--- config.mk ---
export PLATFORM = ihp-sg13g2
export DESIGN_NAME = fetch_stage
export DESIGN_NICKNAME = d
export VERILOG_FILES = /design/src/rtl/fetch_pkg.sv /design/src/rtl/ifid_reg.sv /design/src/rtl/fetch_stage.sv
export SDC_FILE = /design/constraint.sdc
export NUM_CORES = 1
export LEC_CHECK = 0
export BUFFER_PORTS_ARGS = -buffer_cell sg13g2_buf_1
export CAP_MARGIN = 20
export CORE_UTILIZATION = 55
export DETAILED_ROUTE_END_ITERATION = 8
export PLACE_DENSITY = 0.81
export REMOVE_ABC_BUFFERS = 1
export SYNTH_ARGS = -nofsm -noshare
export SYNTH_HDL_FRONTEND = slang
export SYNTH_SLANG_ARGS = --single-unit
export TNS_END_PERCENT = 50
--- constraint.sdc ---
create_clock -name clk -period 1.6 [get_ports clk]
set_clock_uncertainty 0.05 [all_clocks]
set_input_delay 0.08 -clock clk [delete_from_list [all_inputs] [get_ports clk]]
set_output_delay 0.08 -clock clk [all_outputs]
set_load 0.03 [all_outputs]
--- src/rtl/fetch_pkg.sv ---
// Shared types and constants for the RV32I instruction-fetch stage.
package fetch_pkg;

  localparam int XLEN = 32;

  // addi x0, x0, 0 -- what decode sees when IF/ID holds a bubble.
  localparam logic [XLEN-1:0] NOP_INSTR = 32'h0000_0013;

  typedef enum logic [1:0] {
    FS_REQ  = 2'd0,
    FS_WAIT = 2'd1,
    FS_HOLD = 2'd2
  } fetch_state_t;

endpackage

--- src/rtl/ifid_reg.sv ---
// IF/ID pipeline register: load on enable, clear-to-NOP on clear, hold otherwise.
// A clear keeps the PC fields so decode-side debug still sees the last PC.
module ifid_reg
  import fetch_pkg::*;
(
  input  logic            clk,
  input  logic            reset,
  input  logic            en_i,
  input  logic            clr_i,
  input  logic [XLEN-1:0] instr_i,
  input  logic [XLEN-1:0] pc_i,
  input  logic [XLEN-1:0] pcplus4_i,
  output logic [XLEN-1:0] instr_o,
  output logic [XLEN-1:0] pc_o,
  output logic [XLEN-1:0] pcplus4_o,
  output logic            valid_o
);

  logic [XLEN-1:0] instr_q;
  logic [XLEN-1:0] pc_q;
  logic [XLEN-1:0] pcplus4_q;
  logic            valid_q;

  // Clear has priority over load so a bubble always wins a same-cycle load.
  always_ff @(posedge clk) begin
    if (reset) begin
      instr_q   <= NOP_INSTR;
      pc_q      <= '0;
      pcplus4_q <= '0;
      valid_q   <= 1'b0;
    end else if (clr_i) begin
      instr_q   <= NOP_INSTR;
      valid_q   <= 1'b0;
    end else if (en_i) begin
      instr_q   <= instr_i;
      pc_q      <= pc_i;
      pcplus4_q <= pcplus4_i;
      valid_q   <= 1'b1;
    end
  end

  assign instr_o   = instr_q;
  assign pc_o      = pc_q;
  assign pcplus4_o = pcplus4_q;
  assign valid_o   = valid_q;

endmodule

--- src/rtl/fetch_stage.sv ---
// Instruction-fetch stage: owns PCF, runs one req/gnt/rvalid transaction at a
// time, and feeds the IF/ID register. Redirects that arrive while a response
// is in flight set Discard so the stale word is dropped when it returns.
module fetch_stage
  import fetch_pkg::*;
#(
  parameter logic [31:0] RESET_PC = 32'h0000_0000
) (
  input  logic        clk,
  input  logic        reset,
  input  logic        PCSrcE,
  input  logic [31:0] PCTargetE,
  input  logic        StallD,
  input  logic        FlushD,
  output logic        ImemReq,
  output logic [31:0] ImemAddr,
  input  logic        ImemGnt,
  input  logic        ImemRValid,
  input  logic [31:0] ImemRData,
  output logic [31:0] InstrD,
  output logic [31:0] PCD,
  output logic [31:0] PCPlus4D,
  output logic        ValidD,
  output logic        FetchBusyF
);

  fetch_state_t    state_q, state_d;
  logic [XLEN-1:0] pc_q, pc_d;
  logic            discard_q, discard_d;
  logic [XLEN-1:0] buf_q, buf_d;

  logic            load;
  logic            load_from_buf;
  logic            pc_inc;
  logic            ifid_clr;
  logic [XLEN-1:0] pc_plus4;

  assign pc_plus4 = pc_q + 32'd4;

  // Next-state decode; redirect and flush override the normal load path.
  always_comb begin
    state_d       = state_q;
    pc_d          = pc_q;
    discard_d     = discard_q;
    buf_d         = buf_q;
    load          = 1'b0;
    load_from_buf = 1'b0;
    pc_inc        = 1'b0;
    case (state_q)
      FS_REQ: begin
        if (ImemGnt) begin
          state_d = FS_WAIT;
          if (PCSrcE) discard_d = 1'b1;
        end
      end
      FS_WAIT: begin
        if (ImemRValid) begin
          if (PCSrcE || discard_q) begin
            discard_d = 1'b0;
            state_d   = FS_REQ;
          end else if (FlushD) begin
            // Flushed response: keep it if decode is stalled, else it is lost.
            if (StallD) begin
              buf_d   = ImemRData;
              state_d = FS_HOLD;
            end else begin
              pc_inc  = 1'b1;
              state_d = FS_REQ;
            end
          end else if (!StallD) begin
            load    = 1'b1;
            pc_inc  = 1'b1;
            state_d = FS_REQ;
          end else begin
            buf_d   = ImemRData;
            state_d = FS_HOLD;
          end
        end else if (PCSrcE) begin
          discard_d = 1'b1;
        end
      end
      FS_HOLD: begin
        if (PCSrcE) begin
          state_d = FS_REQ;
        end else if (!FlushD && !StallD) begin
          load          = 1'b1;
          load_from_buf = 1'b1;
          pc_inc        = 1'b1;
          state_d       = FS_REQ;
        end
      end
      default: state_d = FS_REQ;
    endcase
    if (PCSrcE) pc_d = PCTargetE;
    else if (pc_inc) pc_d = pc_plus4;
  end

  // Fetch control state; the buffer is pure data and needs no reset.
  always_ff @(posedge clk) begin
    if (reset) begin
      state_q   <= FS_REQ;
      pc_q      <= RESET_PC;
      discard_q <= 1'b0;
    end else begin
      state_q   <= state_d;
      pc_q      <= pc_d;
      discard_q <= discard_d;
    end
    buf_q <= buf_d;
  end

  // Any non-stalled cycle without a real load becomes a bubble.
  assign ifid_clr = PCSrcE | FlushD | (~StallD & ~load);

  ifid_reg u_ifid (
    .clk       (clk),
    .reset     (reset),
    .en_i      (load),
    .clr_i     (ifid_clr),
    .instr_i   (load_from_buf ? buf_q : ImemRData),
    .pc_i      (pc_q),
    .pcplus4_i (pc_plus4),
    .instr_o   (InstrD),
    .pc_o      (PCD),
    .pcplus4_o (PCPlus4D),
    .valid_o   (ValidD)
  );

  assign ImemReq    = (state_q == FS_REQ) & ~reset;
  assign ImemAddr   = pc_q;
  assign FetchBusyF = ((state_q == FS_REQ) | (state_q == FS_WAIT)) & ~reset;

endmodule
==> impl_metrics.csv, run 1 <==
group,metric,value,unit
critical_path,cp_slowest_cell,"nor4_2",
yosys,ys_types,35,
finish,layout.nets,1442,
detailed_routing,routed_wl,37.1,mm
finish,area_delta_synth_final,32.6,%
die,taps,0,
detailed_routing,wl_metal4,1.07,mm
yosys,yosysSeqAreaShare,51.3,%
yosys,synth.ff_latch_count,162,
pwr,power.density,539,nW/um^2
sta,hold-worst-slack,0.0841,ns
critical_path,critPathLaunch,"ImemAddr[13]",
critical_path,required,1.80,ns
cts,clk_pin_slew_worst_paths,0.03,ns
detailed_routing,vias_per_cell,5.69,
detailed_routing,vias,7795,
cts,htreeDepth,5,
placed_design,post-place-ws,0.0859,ns
critical_path,rrSetupSlack,0.08,ns
die,num_io_pins,202,
sta,drv_slew,0,
cts,clkLatencyLatePin,0.37,ns
pwr,ir_worst_vdd,13700,uV
die,die_y,203,um
global_routing,grt_pass1_vias,7943,
job,maxCapViolCount,0,
finish,final_cell_mix,"294 x buf_1, 162 x dfrbpq_1, 162 x tiehi",
sta,slew_headroom,83.0,%
global_routing,grt_max_degree,17,
critical_path,r2r_start,"ImemAddr[13]",
sta,finalHoldViolations,0,
detailed_routing,wl_per_cell,27.1,um
critical_path,rr_worst_depth,5,
critical_path,crit_path_end,"ImemAddr[24]",
global_routing,antenna_found_initial,0,
critical_path,crit_chain,"nand4_1, nor4_2, and3_1, and4_1, nor3_2",
yosys,syn_inst,872,
detailed_routing,wl_metal2,20.3,mm
die,core_area,27900,sq um
finish,antennaDiodeCount,0,
detailed_routing,drc,0,
sta,timing.final.crit_share,95.0,%
cts,clock-sinks,162,
detailed_routing,drtIter0Drc,482,
critical_path,criticalPathCategory,"reg2reg",
critical_path,critPathMaxFanout,6,
die,start_util,55.6,%
placed_design,routabilityCongestion,0.562,
finish,layout_commonest_cell,"buf_1",
critical_path,reg2reg_to,"ImemAddr[24]",
hold_path,hold_depth,4,
sta,drv_fanout,1,
global_routing,grt-ovfl-total,0,
sta,timing.final.ws_setup,0.0799,ns
sta,fmax,658,MHz
pwr,leakagePower,602,nW
critical_path,cp.arrival,1.72,ns
cts,root_buffer,"buf_8",
sta,setup_viol,0,
placed_design,io_buffer_count,201,
die,die_w,203,um
detailed_routing,route.top_layer_used,"Metal4",
yosys,ys.warnings.count,1,
yosys,synth_area,15500,sq um
outcome,status,"complete, but fails checks",
global_routing,grt_pass1_wl,56.5,mm
critical_path,startpoint_type,"flip-flop",
yosys,syn_area_per_cell,17.8,sq um
die,die-area,41100,sq um
cts,clk_path_buf_depth,3,
hold_path,min_path_type,"in2reg",
critical_path,cp-end-kind,"flip-flop",
detailed_routing,route.metal3.wl,15.8,mm
critical_path,cpPeakStageDelay,0.35,ns
cts,cts_buffers,49,
placed_design,hpwl,27.0,mm
die,rows,44,
global_routing,gr-usage-all-layers,11.9,%
finish,drive_gt1_share,6.27,%
outcome,violations,"max-fanout violations",
sta,tightest_slew,0.426,ns
sta,min_period,1.52,ns
detailed_routing,drt_first_pass_iters,5,
cts,tritoncts,"built",
detailed_routing,ant_nets,0,
[metrics by stage]
stage / cell area, sq um / cells / TNS [ns] / power, mW / utilization (%)
floorplan: 15500 / 938 / -173.28 / 6.38 / -
global placement: 17900 / 1254 / 0 / 6.61 / 64.3
detailed placement: 17900 / 1254 / 0 / 6.63 / 64.3
CTS: 20500 / 1371 / 0 / 11.1 / 73.6
global route: 20500 / 1371 / -0.00304 / 11.4 / 73.7
finish: 20500 / 1371 / 0 / 11.1 / 73.7
[synthesized netlist by cell type]
library cell  instances  area [sq um]
nand3_1              13           118
nor2_1               90           653
mux2_1               71          1290
dfrbpq_1            162          7940
a21o_1                4          50.8
a21oi_2               1          14.5
buf_4                12           174
nor2_2                2          21.8
and4_2                1          16.3
nor4_1               13           142
and2_1                6          54.4
buf_8                20           472
nand3b_1              3          38.1
a22oi_1               1          10.8
nor2b_1               5          45.4
tiehi                 1          7.26
buf_1                32           232
nor4_2                3          65.3
buf_2                31           281
or4_1                 2          29.0
nand2_1              78           566
xnor2_1              34           494
nor3_2                4          65.3
or2_1                13           118
o21ai_1              54           490
a21oi_1              95           862
and3_1                8           102
and4_1               14           203
nand2b_1              3          27.2
inv_1                13          70.8
nand4_1              15           163
a221oi_1              2          29.0
nor3_1               57           517
nand2_2               1          10.9
xor2_1                8           116
[cells by family after synthesis]
group | count (synthesis) | share of synthesized area [%]
buf+inv | 108 | 7.94
other cells | 1 | 0.0469
xor+xnor | 42 | 3.94
compound gates | 157 | 9.41
simple gates | 331 | 19.1
flops | 162 | 51.3
mux | 71 | 8.32
[state kept, by name, summed over array words and instances (netlist names)]
signal            flops
u_ifid.pc_o          30
ImemAddr             32
u_ifid.valid_o        1
discard_q             1
u_ifid.pcplus4_o     32
u_ifid.instr_o       32
state_q               2
buf_q                32
[final cells by class]
| class | count | area [sq um] |
|---|---|---|
| flip-flops and latches | 162 | 7940 |
| fillers | 1204 | 7330 |
| multi-input cells | 601 | 6320 |
| repair buffers | 382 | 3510 |
| clock buffers | 49 | 1500 |
| tie cells | 162 | 1180 |
| inverters | 13 | 70.8 |
| clock inverters | 2 | 10.9 |
[worst min-delay path by stage]
stage,start,end,slack (ns)
floorplan,reset,ImemAddr[0],0.08
global placement,PCTargetE[1],ImemAddr[1],0.20
detailed placement,PCTargetE[0],ImemAddr[0],0.21
CTS,FlushD,state_q[1],0.06
global route,FlushD,state_q[1],0.09
finish,FlushD,state_q[1],0.08
[power by group]
part	internal [mW]	switching (mW)	total, mW
clock network	2.97	1.39	4.36
logic	0.349	0.399	0.748
registers	5.85	0.125	5.97
[worst max-delay path, delay by kind of cell (launching register included)]
family        cells  cell delay [ns]
simple gates      5             1.12
flops             1             0.24
[what timing repair did]
item | 4_1_cts | 5_1_grt
endpoints found under the hold margin | 92 | 0
setup buffers | 0 | 0
setup endpoints to repair | 0 | 35
hold buffers | 66 | 0
gates resized for setup | 0 | 7
[routing by layer]
| layer | global-route usage (%) | vias to the layer above |
|---|---|---|
| Metal5 | 0 | - |
| Metal4 | 0.346 | 0 |
| Metal3 | 17.6 | 168 |
| Metal2 | 31.4 | 3683 |
| Metal1 | - | 3944 |
Power figures use the tool's default switching activity.
==> run 2: changes to the inputs <==
- ABC_AREA: unset -> 1
- CORE_UTILIZATION: 55 -> 49
- GPL_TIMING_DRIVEN: unset -> 0
- PLACE_DENSITY: 0.81 -> 0.77
- clock period: 1.6 -> 1.25 ns (I/O delays scaled with it)
==> run 2 against run 1 <==
Effect of this change:
- the flow finishes with violations (max-fanout violations, negative setup slack)
- power grew 30%
- via count grew 6.2%
- core utilization rose by 6.1 points
- fmax down 19%
- area after synthesis fell by 8.5%
- non-clock buffer count rose by 87
- design area grew 9.5%
- register-to-register slack worse by 0.71 ns
- critical path type unchanged
- critical endpoint is now ImemAddr[25]
- largest power group unchanged
- highest routed layer is now Metal5
==> impl_metrics.csv, run 2 <==
group,metric,value,unit
sta,tightest_slew,0.278,ns
die,num_io_pins,202,
critical_path,rr_worst_depth,14,
detailed_routing,drc,0,
cts,clock-sinks,162,
critical_path,critPathMaxFanout,3,
global_routing,grt_pass1_wl,59.6,mm
detailed_routing,vias_per_cell,5.42,
sta,timing.final.crit_share,150,%
outcome,violations,"max-fanout violations, negative setup slack",
sta,setup_viol,144,
critical_path,cp_slowest_cell,"dfrbpq_2",
cts,htreeDepth,5,
global_routing,grt-ovfl-total,0,
global_routing,antenna_found_initial,0,
die,core_area,28200,sq um
detailed_routing,drtIter0Drc,627,
detailed_routing,wl_per_cell,25.6,um
finish,antennaDiodeCount,0,
detailed_routing,drt_first_pass_iters,5,
finish,final_cell_mix,"298 x buf_1, 162 x tiehi, 156 x dfrbpq_1",
critical_path,crit_cells,14,
finish,seq_area,7950,sq um
sta,finalHoldViolations,0,
critical_path,cp-end-kind,"flip-flop",
global_routing,grt_pass1_vias,8466,
hold_path,worstHoldStart,"FlushD",
die,start_util,50.3,%
pwr,leakagePower,561,nW
yosys,synth.ff_latch_count,162,
yosys,synth_ff_type,"dfrbpq_1",
critical_path,criticalPathCategory,"reg2reg",
die,taps,0,
finish,multi_input_area,5490,sq um
global_routing,gr-usage-all-layers,12.3,%
sta,min_period,1.88,ns
yosys,yosysMostFrequentCell,"a21oi_1",
critical_path,cp_top_family,"simple AND/OR/NAND/NOR gates",
yosys,yosysSeqAreaShare,56.0,%
yosys,syn_area_per_cell,15.5,sq um
placed_design,hpwl,26.6,mm
placed_design,io_buffer_count,201,
critical_path,cpPeakStageDelay,0.20,ns
finish,layout_commonest_cell,"buf_1",
yosys,synth_area_leader_cell,"dfrbpq_1",
die,rows,44,
finish,area_delta_synth_final,58.8,%
yosys,ys_types,25,
cts,tritoncts,"built",
finish,drive_gt1_share,17.1,%
placed_design,place_area,16900,sq um
critical_path,startpoint_type,"flip-flop",
critical_path,critical_path.most_common_cell,"nor3_2",
yosys,synth_area,14200,sq um
critical_path,crit_buf_inv,4,
cts,clkLatencyLatePin,0.37,ns
yosys,ys.warnings.count,1,
finish,layout.nets,1600,
sta,timing.final.ws_setup,-0.630,ns
die,die_y,205,um
hold_path,min_path_type,"in2reg",
yosys,syn_inst,914,
detailed_routing,vias,8282,
cts,clk_pin_slew_worst_paths,0.03,ns
placed_design,routabilityCongestion,0.516,
sta,fmax,532,MHz
outcome,status,"complete, but fails checks",
finish,final_area,22500,sq um
global_routing,grt_max_degree,17,
sta,drv_slew,0,
critical_path,reg2reg_to,"ImemAddr[25]",
finish,fillers,1105,
hold_path,hold_depth,4,
sta,slew_headroom,88.9,%
detailed_routing,ant_nets,0,
cts,root_buffer,"buf_8",
job,maxCapViolCount,0,
critical_path,crit_chain,"nand2_2, nor3_2, nand4_1, buf_2, nor3_2, buf_1, nand2_2, nor3_2, buf_1, nand4_1, xnor2_1, inv_1, a21o_1, a21oi_2",
hold_path,holdPathEnd,"state_q[1]",
yosys,synth_area_leaders,"dfrbpq_1 56%, a21oi_1 11%, nand2_1 8.1%",
cts,clk_path_buf_depth,3,
die,die-area,42000,sq um
sta,drv_fanout,1,
yosys,synth_top_area_share,56.0,%
pwr,ir_worst_vdd,13300,uV
die,die_w,205,um
pwr,power.density,638,nW/um^2
sta,rsz0062_at_grt,"yes",
critical_path,rrSetupSlack,-0.63,ns
critical_path,cp.arrival,2.08,ns
detailed_routing,routed_wl,39.2,mm
critical_path,r2r_start,"ImemAddr[3]",
critical_path,required,1.45,ns
sta,setup-tns-final,-41.36,ns
cts,cts_buffers,49,
yosys,ys_top_cells_by_count,"166 x a21oi_1, 162 x dfrbpq_1, 158 x nand2_1",
==> run 2: cell count changes after synthesis, moves of 31 or more <==
cell,before,now
inv_1,13,108
buf_2,31,0
mux2_1,71,0
nor2_1,90,51
nand2_1,78,158
nor3_1,57,12
a21oi_1,95,166
o21ai_1,54,119
==> run 2: routing by layer <==
metal,track usage [%],up-vias,wire (um)
Metal1,-,4193,-
Metal2,33.2,3800,21700
Metal3,17.3,285,15700
Metal4,0.689,4,1770
Metal5,0,-,9
==> run 2: area by class of cell <==
| type | count | share of cell area (%) |
|---|---|---|
| clock buffers | 49 | 6.69 |
| inverters | 111 | 2.93 |
| multi-input cells | 574 | 24.4 |
| flip-flops and latches | 162 | 35.3 |
| clock inverters | 2 | 0.0484 |
| repair buffers | 469 | 25.4 |
| tie cells | 162 | 5.23 |
==> run 2: cells by family (layout without fill, tap and decap cells) <==
group,count (synthesis),in the layout,synth area share [%]
xor+xnor,17,17,1.74
buf+inv,177,631,8.25
flops,162,162,56.0
simple gates,252,252,13.8
compound gates,305,305,20.2
other cells,1,162,0.0512
==> run 2: how the worst max path moves through the flow <==
stage	start	to
floorplan	state_q[1]	u_ifid.instr_o[0]
global placement	PCSrcE	u_ifid.instr_o[1]
detailed placement	PCSrcE	u_ifid.instr_o[28]
CTS	ImemAddr[3]	ImemAddr[28]
global route	ImemAddr[2]	ImemAddr[30]
finish	ImemAddr[3]	ImemAddr[25]
==> run 2: worst min-delay path, delay by kind of cell <==
family / cells / cell delay [ns]
buf+inv: 1 / 0.07
compound gates: 1 / 0.07
simple gates: 2 / 0.18
==> run 2: where the power goes <==
| part | switching [mW] | internal (mW) |
|---|---|---|
| Sequential | 0.121 | 7.48 |
| Combinational | 0.707 | 0.515 |
| Clock | 1.74 | 3.80 |
| Total | 2.56 | 11.8 |
==> run 2: metrics by stage <==
stage	setup WS (ns)	utilization (%)	hold WS (ns)	cells	power, mW
after floorplan	-3.43	-	0.0624	1009	8.16
after global placement	-6.56	57.6	0.198	1210	8.43
after detailed placement	-2.07	60.1	0.202	1305	8.50
after CTS	-0.582	77.2	0.000990	1552	14.3
after global routing	-0.748	79.8	0.0275	1529	14.8
final	-0.630	79.8	0.0314	1529	14.4
==> run 2: timing repair <==
| action | CTS | global route |
|---|---|---|
| resized for setup | 208 | 131 |
| hold buffers | 67 | 1 |
| hold endpoints to repair | 97 | 3 |
| setup buffers | 144 | 62 |
| pin swaps | 33 | 41 |
| endpoints found under the setup margin | 153 | 157 |
